--- config.mk ---
export PLATFORM = ihp-sg13g2
export DESIGN_NAME = maze_loader
export DESIGN_NICKNAME = d
export VERILOG_FILES = /design/src/rtl/maze_pkg.sv /design/src/rtl/maze_row_shifter.sv /design/src/rtl/maze_loader.sv
export SDC_FILE = /design/constraint.sdc
export NUM_CORES = 1
export LEC_CHECK = 0
export BUFFER_PORTS_ARGS = -buffer_cell sg13g2_buf_2
export CAP_MARGIN = 20
export CORE_MARGIN = 25
export CORE_UTILIZATION = 31
export CTS_BUF_LIST = sg13g2_buf_4 sg13g2_buf_8 sg13g2_buf_16
export DETAILED_ROUTE_END_ITERATION = 8
export GPL_TIMING_DRIVEN = 0
export HOLD_SLACK_MARGIN = 0.1
export SLEW_MARGIN = 5
export SYNTH_ARGS = -nofsm -noshare
export SYNTH_HDL_FRONTEND = slang
export SYNTH_SLANG_ARGS = --single-unit
--- constraint.sdc ---
create_clock -name clk -period 1.2 [get_ports clk]
set_input_delay 0.06 -clock clk [delete_from_list [all_inputs] [get_ports clk]]
set_output_delay 0.06 -clock clk [all_outputs]
set_load 0.01 [all_outputs]
--- src/rtl/maze_pkg.sv ---
// Shared maze dimensions and loader state encoding, used by the loader and the
// solver so both agree on the maze geometry.
package maze_pkg;

  localparam int ROWS  = 16;
  localparam int COLS  = 16;
  localparam int LOC_W = 8;

  typedef enum logic [1:0] {
    IDLE     = 2'd0,
    WAIT_ROW = 2'd1,
    WRITE    = 2'd2,
    DONE     = 2'd3
  } loader_state_e;

endpackage

--- src/rtl/maze_row_shifter.sv ---
// Holds one maze row and presents it one cell per cycle, lowest column first,
// together with the current column index and a last-column flag.
module maze_row_shifter #(
  parameter  int COLS  = maze_pkg::COLS,
  localparam int COL_W = $clog2(COLS)
) (
  input  logic             clk,
  input  logic             rst,
  input  logic             ld,
  input  logic [COLS-1:0]  din,
  input  logic             shift,
  output logic             bit_out,
  output logic [COL_W-1:0] col,
  output logic             last
);

  localparam logic [COL_W-1:0] COL_LAST = COL_W'(COLS - 1);

  logic [COLS-1:0]  shreg_r;
  logic [COL_W-1:0] col_r;

  // Capture a new row, or step one cell toward bit 0; the column stops at COLS-1
  always_ff @(posedge clk or negedge rst) begin
    if (!rst) begin
      shreg_r <= {COLS{1'b0}};
      col_r   <= {COL_W{1'b0}};
    end else if (ld) begin
      shreg_r <= din;
      col_r   <= {COL_W{1'b0}};
    end else if (shift && (col_r != COL_LAST)) begin
      shreg_r <= {1'b0, shreg_r[COLS-1:1]};
      col_r   <= col_r + COL_W'(1);
    end
  end

  assign bit_out = shreg_r[0];
  assign col     = col_r;
  assign last    = (col_r == COL_LAST);

endmodule

--- src/rtl/maze_loader.sv ---
// Maze loader: accepts the maze one row per handshake, writes it cell by cell
// into the maze memory, and only lets the solver start once a complete maze is
// resident.
// Optional feature: define MAZE_AUTO_START_EN to also pulse start once, right
// after a load completes, without needing startReq.
module maze_loader
  import maze_pkg::*;
#(
  parameter int ROWS  = maze_pkg::ROWS,
  parameter int COLS  = maze_pkg::COLS,
  parameter int LOC_W = maze_pkg::LOC_W
) (
  input  logic             clk,
  input  logic             rst,
  input  logic             load,
  input  logic             rowValid,
  input  logic [COLS-1:0]  rowData,
  output logic             rowReady,
  output logic [LOC_W-1:0] memLoc,
  output logic             memDIn,
  output logic             memWr,
  input  logic             startReq,
  output logic             start,
  output logic             busy,
  output logic             loaded
);

  localparam int ROW_W = $clog2(ROWS);
  localparam int COL_W = $clog2(COLS);
  localparam logic [ROW_W-1:0] ROW_LAST = ROW_W'(ROWS - 1);

  loader_state_e    state_r;
  logic [ROW_W-1:0] row_cnt_r;
  logic [COL_W-1:0] col_s;
  logic             last_s;
  logic             handshake_s;
  logic             shift_s;
  logic             start_req_q_r;
  logic             auto_start_s;

  assign handshake_s = (state_r == WAIT_ROW) && rowValid && rowReady;
  assign shift_s     = (state_r == WRITE);
  assign memLoc      = {row_cnt_r, col_s};

  maze_row_shifter #(
    .COLS (COLS)
  ) u_shifter (
    .clk     (clk),
    .rst     (rst),
    .ld      (handshake_s),
    .din     (rowData),
    .shift   (shift_s),
    .bit_out (memDIn),
    .col     (col_s),
    .last    (last_s)
  );

  // Loader FSM: sequences rows into cell writes, owns the row counter and status outputs
  always_ff @(posedge clk or negedge rst) begin
    if (!rst) begin
      state_r   <= IDLE;
      row_cnt_r <= {ROW_W{1'b0}};
      rowReady  <= 1'b0;
      memWr     <= 1'b0;
      busy      <= 1'b0;
      loaded    <= 1'b0;
    end else begin
      case (state_r)
        IDLE, DONE: begin
          if (load) begin
            state_r   <= WAIT_ROW;
            row_cnt_r <= {ROW_W{1'b0}};
            rowReady  <= 1'b1;
            busy      <= 1'b1;
            loaded    <= 1'b0;
          end
        end
        WAIT_ROW: begin
          if (handshake_s) begin
            state_r  <= WRITE;
            rowReady <= 1'b0;
            memWr    <= 1'b1;
          end
        end
        WRITE: begin
          if (last_s) begin
            memWr <= 1'b0;
            if (row_cnt_r == ROW_LAST) begin
              state_r <= DONE;
              busy    <= 1'b0;
              loaded  <= 1'b1;
            end else begin
              row_cnt_r <= row_cnt_r + ROW_W'(1);
              state_r   <= WAIT_ROW;
              rowReady  <= 1'b1;
            end
          end
        end
        default: begin
          state_r   <= IDLE;
          row_cnt_r <= {ROW_W{1'b0}};
          rowReady  <= 1'b0;
          memWr     <= 1'b0;
          busy      <= 1'b0;
          loaded    <= 1'b0;
        end
      endcase
    end
  end

`ifdef MAZE_AUTO_START_EN
  logic done_entry_r;

  // Mark the first cycle spent in DONE so start fires on the following cycle
  always_ff @(posedge clk or negedge rst) begin
    if (!rst) begin
      done_entry_r <= 1'b0;
    end else begin
      done_entry_r <= (state_r == WRITE) && last_s && (row_cnt_r == ROW_LAST);
    end
  end

  assign auto_start_s = done_entry_r;
`else
  assign auto_start_s = 1'b0;
`endif

  // One-cycle start on a startReq rising edge while a full maze is resident
  always_ff @(posedge clk or negedge rst) begin
    if (!rst) begin
      start_req_q_r <= 1'b0;
      start         <= 1'b0;
    end else begin
      start_req_q_r <= startReq;
      start         <= (startReq && !start_req_q_r && loaded) || auto_start_s;
    end
  end

endmodule

==> results of run 1 <==
[through the flow]
step | std cells | hold WS (ns) | total power, mW
final | 207 | 0.1246 | 3.629
after floorplan | 128 | 0.09223 | 2.763
after global placement | 162 | 0.1583 | 2.963
after CTS | 200 | 0.1154 | 3.597
after global routing | 207 | 0.1203 | 3.809
after detailed placement | 171 | 0.1589 | 2.997
[where the power goes]
part / internal (mW) / switching [mW] / total [mW]
registers: 1.92 / 0.127 / 2.05
logic: 0.693 / 0.369 / 1.06
clock network: 0.274 / 0.246 / 0.520
total: 2.89 / 0.742 / 3.63
[repair_timing]
item | 4_1_cts | 5_1_grt
pin swaps | 1 | 2
gates resized for setup | 10 | 3
endpoints found under the hold margin | 19 | 0
setup endpoints to repair | 16 | 8
hold buffers | 18 | 0
setup buffers | 2 | 7
[state kept, by name, indices dropped and copies added (netlist names)]
register           flops
loaded                 1
rowReady               1
u_shifter.col          4
memWr                  1
start_req_q_r          1
busy                   1
state_r                2
u_shifter.shreg_r     16
start                  1
row_cnt_r              4
[placed cells by master (no fill, tap or decap)]
master,instances
sg13g2_nand2_2,2
sg13g2_dlygate4sd3_1,18
sg13g2_a221oi_1,1
sg13g2_and3_1,2
sg13g2_mux2_2,8
sg13g2_and2_1,1
sg13g2_nand4_1,2
sg13g2_a21oi_1,7
sg13g2_nor2_1,4
sg13g2_mux2_1,24
sg13g2_nor4_1,4
sg13g2_buf_8,2
sg13g2_nor3_1,3
sg13g2_buf_16,2
sg13g2_dfrbpq_1,27
sg13g2_nand2_1,8
sg13g2_o21ai_1,8
sg13g2_dfrbpq_2,5
sg13g2_buf_4,10
sg13g2_buf_1,16
sg13g2_a21o_1,3
sg13g2_buf_2,35
sg13g2_nand2b_2,1
sg13g2_nand3_1,4
sg13g2_nor2b_2,2
sg13g2_inv_1,8
[critical path, cell delays in order (launching register included)]
cell and delay, ns:
sg13g2_dfrbpq_2 0.21, sg13g2_nor2b_2 0.10, sg13g2_buf_1 0.11, sg13g2_nor3_1 0.31, sg13g2_o21ai_1 0.16, sg13g2_a21o_1 0.14
[how the worst max path moves through the flow]
stage                                 from               endpoint  slack [ns]  depth (start not counted)
final                           state_r[1]                 loaded        0.06                          5
after CTS                 u_shifter.col[0]  u_shifter.shreg_r[14]       0.008                          8
after global placement    u_shifter.col[2]  u_shifter.shreg_r[14]        0.09                          6
after global routing      u_shifter.col[2]               rowReady       -0.01                          5
after detailed placement  u_shifter.col[2]  u_shifter.shreg_r[10]       -0.41                          8
after floorplan           u_shifter.col[2]  u_shifter.shreg_r[10]        0.16                          6
[per-layer routing]
metal   track usage  part of all wire  vias to the layer above
Metal2      0.08301              0.54                      515
Metal4            0             0.016                        0
Metal5            0                 0                        -
Metal3      0.05900              0.44                       12
Metal1            -                 -                      641
[cells by family after synthesis]
kind of cell           count (synthesis)
buffers and inverters                 12
flip-flops                            32
AO/OA/AOI/OAI                         19
multiplexers                          32
AND/OR/NAND/NOR                       33
[area by class of cell]
| type | count | area [um2] |
|---|---|---|
| repair buffers | 70 | 787.5 |
| clock buffers | 9 | 130.6 |
| multi-input cells | 84 | 1096 |
| fillers | 511 | 4808 |
| inverters | 8 | 43.55 |
| flip-flops and latches | 32 | 1577 |
| plain buffers | 4 | 92.53 |
==> results, run 1 <==
- The flow ran to the end, and the final reports show no timing, DRC or antenna violations.
- Of the synthesized area, sequential elements account for 0.5607.
- The number of placed I/O pins is 35.
- The vertical extent of the die is 145.0 um.
- The worst hold path begins at load.
- Measured against the total synthesized area, the mux share comes to 0.2128.
- The type of the setup path with the least slack is reg -> reg.
- STA puts the critical path data arrival time at 1.25 ns.
- The instance area after placement is about 0.0032 mm2.
- The compound-gate portion of the synthesized area is 0.06749.
- The critical path capture point type is a flop.
- The worst hold path passes through 5 cells.
- The final layout contains 230 nets.
- The number of antenna violations at the first check in global routing is 0.
- The setup clock skew after layout is 0.005656 ns.
- The cell type with the highest aggregate area in the netlist is sg13g2_dfrbpq_1.
- The initial standard-cell utilization of the core is 0.3276.
- The number of global-route vias before repair is 1,257.
- The HPWL reported at the end of detailed placement is 3871 um.
- The finished cells cover 0.003727 mm2.
- During tapcell insertion the tool placed 0 well taps.
- The most common flop cell mapped by yosys is sg13g2_dfrbpq_1.
- In this run the critical register-to-register path is captured at loaded.
- For the worst setup path, the data required time is 1.31 ns.
- Wire segments on Metal3 add up to 2349 um in the final route.
- The power per standard cell area is 973.6 mW/mm2.
- The routed design could run at a clock period as short as 1.145 ns.
- STA classifies the critical path startpoint as a flop.
- After detailed routing, the number of vias per cell comes to 5.643.
- The most instantiated library cell after synthesis is sg13g2_dfrbpq_1.
- The first global-routing pass estimated 7956 um of wire.
- The count of nets left with antenna violations once routing finished came out at 0.
- The number of different library cells used by synthesis comes to 24.
- The worst slack after detailed placement is -0.4117 ns.
- The hold violation count in the final report is 0.
- In the finished design, the share of the clock period the worst path needs comes to 0.9538.
- The longest clock path from root to sink contains 2 buffers.
- The first-iteration detailed-routing DRC count is 94.
- The antenna cell count is 0.
- Across the VDD grid, the largest voltage drop is 4754 uV.
- At the end of the flow the core is filled with cells to 0.4367.
- The worst path meets setup with between 0.05 and 0.06 ns of slack.
- The number of max-fanout violations in the final report came to 0.
- For the pin with the worst max-slew slack, the measured transition is 0.3438 ns.
- The final count of negative-setup-slack endpoints is 0.
- The setup total negative slack is 0 ns.
- After synthesis, the largest family of logic cells by area is multiplexers.
- The path category of the worst min-delay check is in -> reg.
- The number of H-tree branching levels is 3.
- The relative slew slack is 0.8629.
- Sorting the synthesized cells by how often they occur yields sg13g2_dfrbpq_1 (32), sg13g2_mux2_1 (24).
- The number of I/O port buffers is 34.
- After clock tree synthesis, the clock-pin slew on the worst setup and hold paths is 0.04 ns.
- The die is 145.0 um wide.
- The total CTS buffers is 9.
- The proportion of netlist area held by the largest area contributor is 0.5607.
- In the detailed route, the total length drawn on Metal4 is 87 um.
- After floorplanning, the core was sized to cover between 0.008 and 0.009 mm2.
- The achievable frequency is 873.7 MHz.
- The number of clock sinks seen by CTS is 32.
- In this run the critical register-to-register path is launched from state_r[1].
- The congestion estimate from routability-driven global placement came to roughly 0.49.
- For this design the static power due to leakage is ~330 nW.
- The ratio of cells with drive above 1 in the final layout is 0.3237.
- At the later pin of the worst-skew pair, clock insertion delay measures 0.22 ns.
- The die covers 0.02102 mm2.
- The number of max-cap violations is 0.
- The routed length on Metal2 is 2870 um.
- In this run the worst path has a maximum fanout of 6.
- The gate count of the mapped netlist is 128.
- The routed design has 5307 um of wire.
- In this run the mean area of a mapped cell was approximately 22 um2.
- TritonCTS built the clock tree.
- Of the total synthesized cell area, the portion taken by AND, OR, NAND and NOR gates is 0.1103.
- The worst register-to-register path has a depth of 5.
- The average wire per cell in the routed design is approximately 26 um.
- The synthesized net count is 149.
- The number of cell rows is 24.
- The residual DRC count is 0.
- The post-synthesis register bit count is 32.
- The relative area change from synthesis to final layout is 33.29%.
- The buffer type at the clock tree root is sg13g2_buf_4.
- The worst hold path terminates at state_r[0].
- Yosys attributes the largest share of cell area to sg13g2_dfrbpq_1 (56%), sg13g2_mux2_1 (16%), sg13g2_mux2_2 (5.7%).
- The largest net degree at the start of global routing is 9.
- The sum of overflow across all layers after global routing is 0.
- The synthesized cell area is approximately 0.0028 mm2.
- For this run, the number of Yosys warnings is 1.
- Of the total synthesized cell area, the portion taken by XOR and XNOR cells is 0.
- The number of pins exceeding their max-slew limit in the final report is 0.
- The all-layer global routing usage is 0.03487.
- In this run the register-to-register setup slack is 0.06 ns.
- The first-pass iteration count of the detailed router is 4.
- Across all layers, the routed design uses 1,168 vias.
No activity file was read; power rests on OpenSTA's default activity.
==> run 2: changes to the inputs <==
==> constraint.sdc (replaced) <==
create_clock -name clk -period 1 [get_ports clk]
set_input_delay 0.05 -clock clk [delete_from_list [all_inputs] [get_ports clk]]
set_output_delay 0.05 -clock clk [all_outputs]
set_load 0.01 [all_outputs]
==> run 2 against run 1 <==
  * The flow now finishes with violations (setup timing)
  * Global-route usage increased by 0.32 points
  * Critical path type unchanged
  * Maximum frequency increased by 5.6%
  * Sequential power increased by 19%
  * Highest routed layer unchanged
  * Largest power group unchanged
==> results, run 2 (synthesis gave the netlist of run 1 again) <==
- The first-iteration detailed-routing DRC count was 75 (-20%).
- The routed length on Metal2 came to 3108 um (+8.3%).
- The number of max-fanout violations in the final report is 0 (unchanged).
- The HPWL reported at the end of detailed placement is 3989 um (+3.1%).
- The largest net degree at the start of global routing is 9 (unchanged).
- The power per standard cell area is 1154 mW/mm2 (+19%).
- The number of placed I/O pins is 35 (unchanged).
- The number of well taps is 0 (unchanged).
- Setup repair after global routing could not meet its margin everywhere.
- The vertical extent of the die is 145.0 um (unchanged).
- The leakage power of the design is 317.5 nW (-3.3%).
- The setup total negative slack was -0.7679 ns (-0.7679 ns).
- The final instance count without filler cells is 227 (+9.7%).
- The CTS tree is done.
- The all-layer global routing usage is 0.03810 (+0.003226).
- The residual DRC count is 0 (unchanged).
- The critical path capture point type is a flop.
- The number of I/O port buffers is 34 (unchanged).
- The final routed wirelength across all metal layers is 5830 um (+9.9%).
- The number of H-tree branching levels was 3 (unchanged).
- In the layout the commonest cells are sg13g2_buf_2 (38), sg13g2_dfrbpq_1 (27), sg13g2_mux2_1 (24), sg13g2_buf_1 (24), sg13g2_dlygate4sd3_1 (18).
- The instance area after placement is 0.003177 mm2 (+0.23%).
- The number of cell rows is 24 (unchanged).
- The setup clock skew after layout is 0.004138 ns (-0.001518 ns).
- The remaining number of nets flagged by the antenna check after routing is 0 (unchanged).
- The number of max-cap violations is 0 (unchanged).
- The detailed-routed wire length on Metal4 is 38 um (-56%).
- The ratio of cells with drive above 1 in the final layout is 0.3436 (+0.01994).
- The slew at the pin with the worst max-slew slack is 0.2316 ns (-0.1122 ns).
- The final total power is 4.552 mW (+25%).
- The worst hold slack after final layout came to 0.1151 ns (-0.009502 ns).
- The filler cell count in the final layout is 494 (-3.3%).
- The maximum count of clock buffers along a single path is 2 (unchanged).
- The arrival time reported for the critical path endpoint was 1.19 ns (-0.06 ns).
- The worst slack after detailed placement is -0.6120 ns (-0.2004 ns).
- The relative slew slack is 0.9076 (+0.04475).
- The wire length on Metal3 is 2683 um (+14%).
- The worst-skew pair later-pin latency is 0.22 ns (about the same).
- The initial standard-cell utilization of the core was 0.3276 (unchanged).
- The achievable frequency is 922.8 MHz (+5.6%).
- The number of antenna violations at the first check in global routing came to 0 (unchanged).
- The total number of vias came to 1,219 (+4.4%).
- The first-pass iteration count of the detailed router is 4 (unchanged).
- The hold violation count in the final report is 0 (unchanged).
- More flip-flops sit in one register than any other, and that register is u_shifter.shreg_r.
- The layout net count is 243 (+5.7%).
- The final worst setup slack is -0.08362 ns (-0.1391 ns).
- The flip-flop count of the largest register after layout came to 16 (unchanged).
- The critical path startpoint category is a flop.
- The final instance area is 0.003945 mm2 (+5.8%).
- The standard cell core area is 0.008535 mm2 (unchanged).
- The relative area change from synthesis to final layout is 41.08%.
- The flow ran to the end, but the final reports show violations.
- The detail-routed via count per cell is 5.370 (-4.8%).
- The global-route wire length before repair came to 8733 um (+9.8%).
- The final critical path time including I/O delays and setup came to 1.084 ns (-0.06090 ns).
- The average wire per cell in the routed design is 25.68 um (+0.18%).
- The die width is 145.0 um (unchanged).
- The number of global-route vias before repair is 1,305 (+3.8%).
- The final count of negative-setup-slack endpoints came to 15 (+15).
- The critical path data required time came to 1.11 ns (-0.20 ns).
- The commonest non-fill, non-tap cell in the layout is sg13g2_buf_2.
- The cell count after placement was 171 (unchanged).
- The total CTS buffers was 9 (unchanged).
- The area of the die was 0.02102 mm2 (unchanged).
- The number of pins exceeding their max-slew limit in the final report is 0 (unchanged).
- The top layer reached by signal wires is Metal4.
- The largest fanout on the critical path is 7 (+1).
- The final reports fail on setup timing.
- The path category of the worst min-delay check is in -> async.
- The sum of overflow across all layers after global routing is 0 (unchanged).
- The critical path in this run is classified as reg -> reg.
- The buffer type at the clock tree root is sg13g2_buf_4.
- The peak supply drop is 6734 uV (+42%).
- The ratio of final minimum period to clock period is 1.084 (+0.1299).
- The number of clock sinks seen by CTS is 32 (unchanged).
- The antenna cell count is 0 (unchanged).
- The clock transition at the registers of the reported paths is 0.04 ns (about the same).
- The placer's final routability congestion estimate is 0.4869 (about the same).
- The utilization after layout is 0.4622 (+0.02551).
[run 2: worst max-delay path: stages (launching register included)]
cell and delay [ns]:
sg13g2_dfrbpq_2 0.19, sg13g2_nand4_1 0.15, sg13g2_nand2_2 0.12, sg13g2_buf_16 0.10
sg13g2_buf_16 0.07, sg13g2_buf_16 0.07, sg13g2_mux2_1 0.15, sg13g2_mux2_1 0.12
[run 2: cell type report]
| type | count | area [um2] | area share |
|---|---|---|---|
| multi-input cells | 84 | 1139 | 0.2889 |
| repair buffers | 84 | 947.1 | 0.2401 |
| clock inverters | 7 | 38.10 | 0.009660 |
| plain buffers | 3 | 68.95 | 0.01748 |
| inverters | 8 | 43.55 | 0.01104 |
| clock buffers | 9 | 130.6 | 0.03312 |
| flip-flops and latches | 32 | 1577 | 0.3997 |
[run 2: layer usage]
| layer | global-route usage | vias to the layer above |
|---|---|---|
| Metal2 | 0.08943 | 533 |
| Metal3 | 0.06543 | 6 |
| Metal1 | - | 680 |
| Metal4 | 0 | 0 |
| Metal5 | 0 | - |
[run 2: path summary, 6_finish.rpt]
kind                             startpoint                    end  slack, ns  cells after the start
setup reg to reg           u_shifter.col[1]  u_shifter.shreg_r[10]      -0.08                      7
hold reg to reg               start_req_q_r                  start       0.30                      2
setup / recovery           u_shifter.col[1]  u_shifter.shreg_r[10]      -0.08                      7
min in group clk                       load           row_cnt_r[3]       0.12                      4
hold / removal                          rst  u_shifter.shreg_r[14]       0.12                      2
max in group asynchronous               rst             state_r[1]       0.31                      4
[run 2: where the power goes]
group / total [mW] / switching (mW) / internal, mW
Clock: 0.677 / 0.327 / 0.350
Sequential: 2.44 / 0.140 / 2.30
Combinational: 1.43 / 0.517 / 0.916
Total: 4.55 / 0.984 / 3.57
[run 2: repair_timing]
| action | CTS | global route |
|---|---|---|
| hold buffers | 18 | 0 |
| gates resized for setup | 18 | 5 |
| cloned | 0 | 0 |
| pin swaps | 2 | 6 |
| setup endpoints to repair | 26 | 26 |
| hold endpoints to repair | 20 | 0 |
| setup buffers | 15 | 9 |
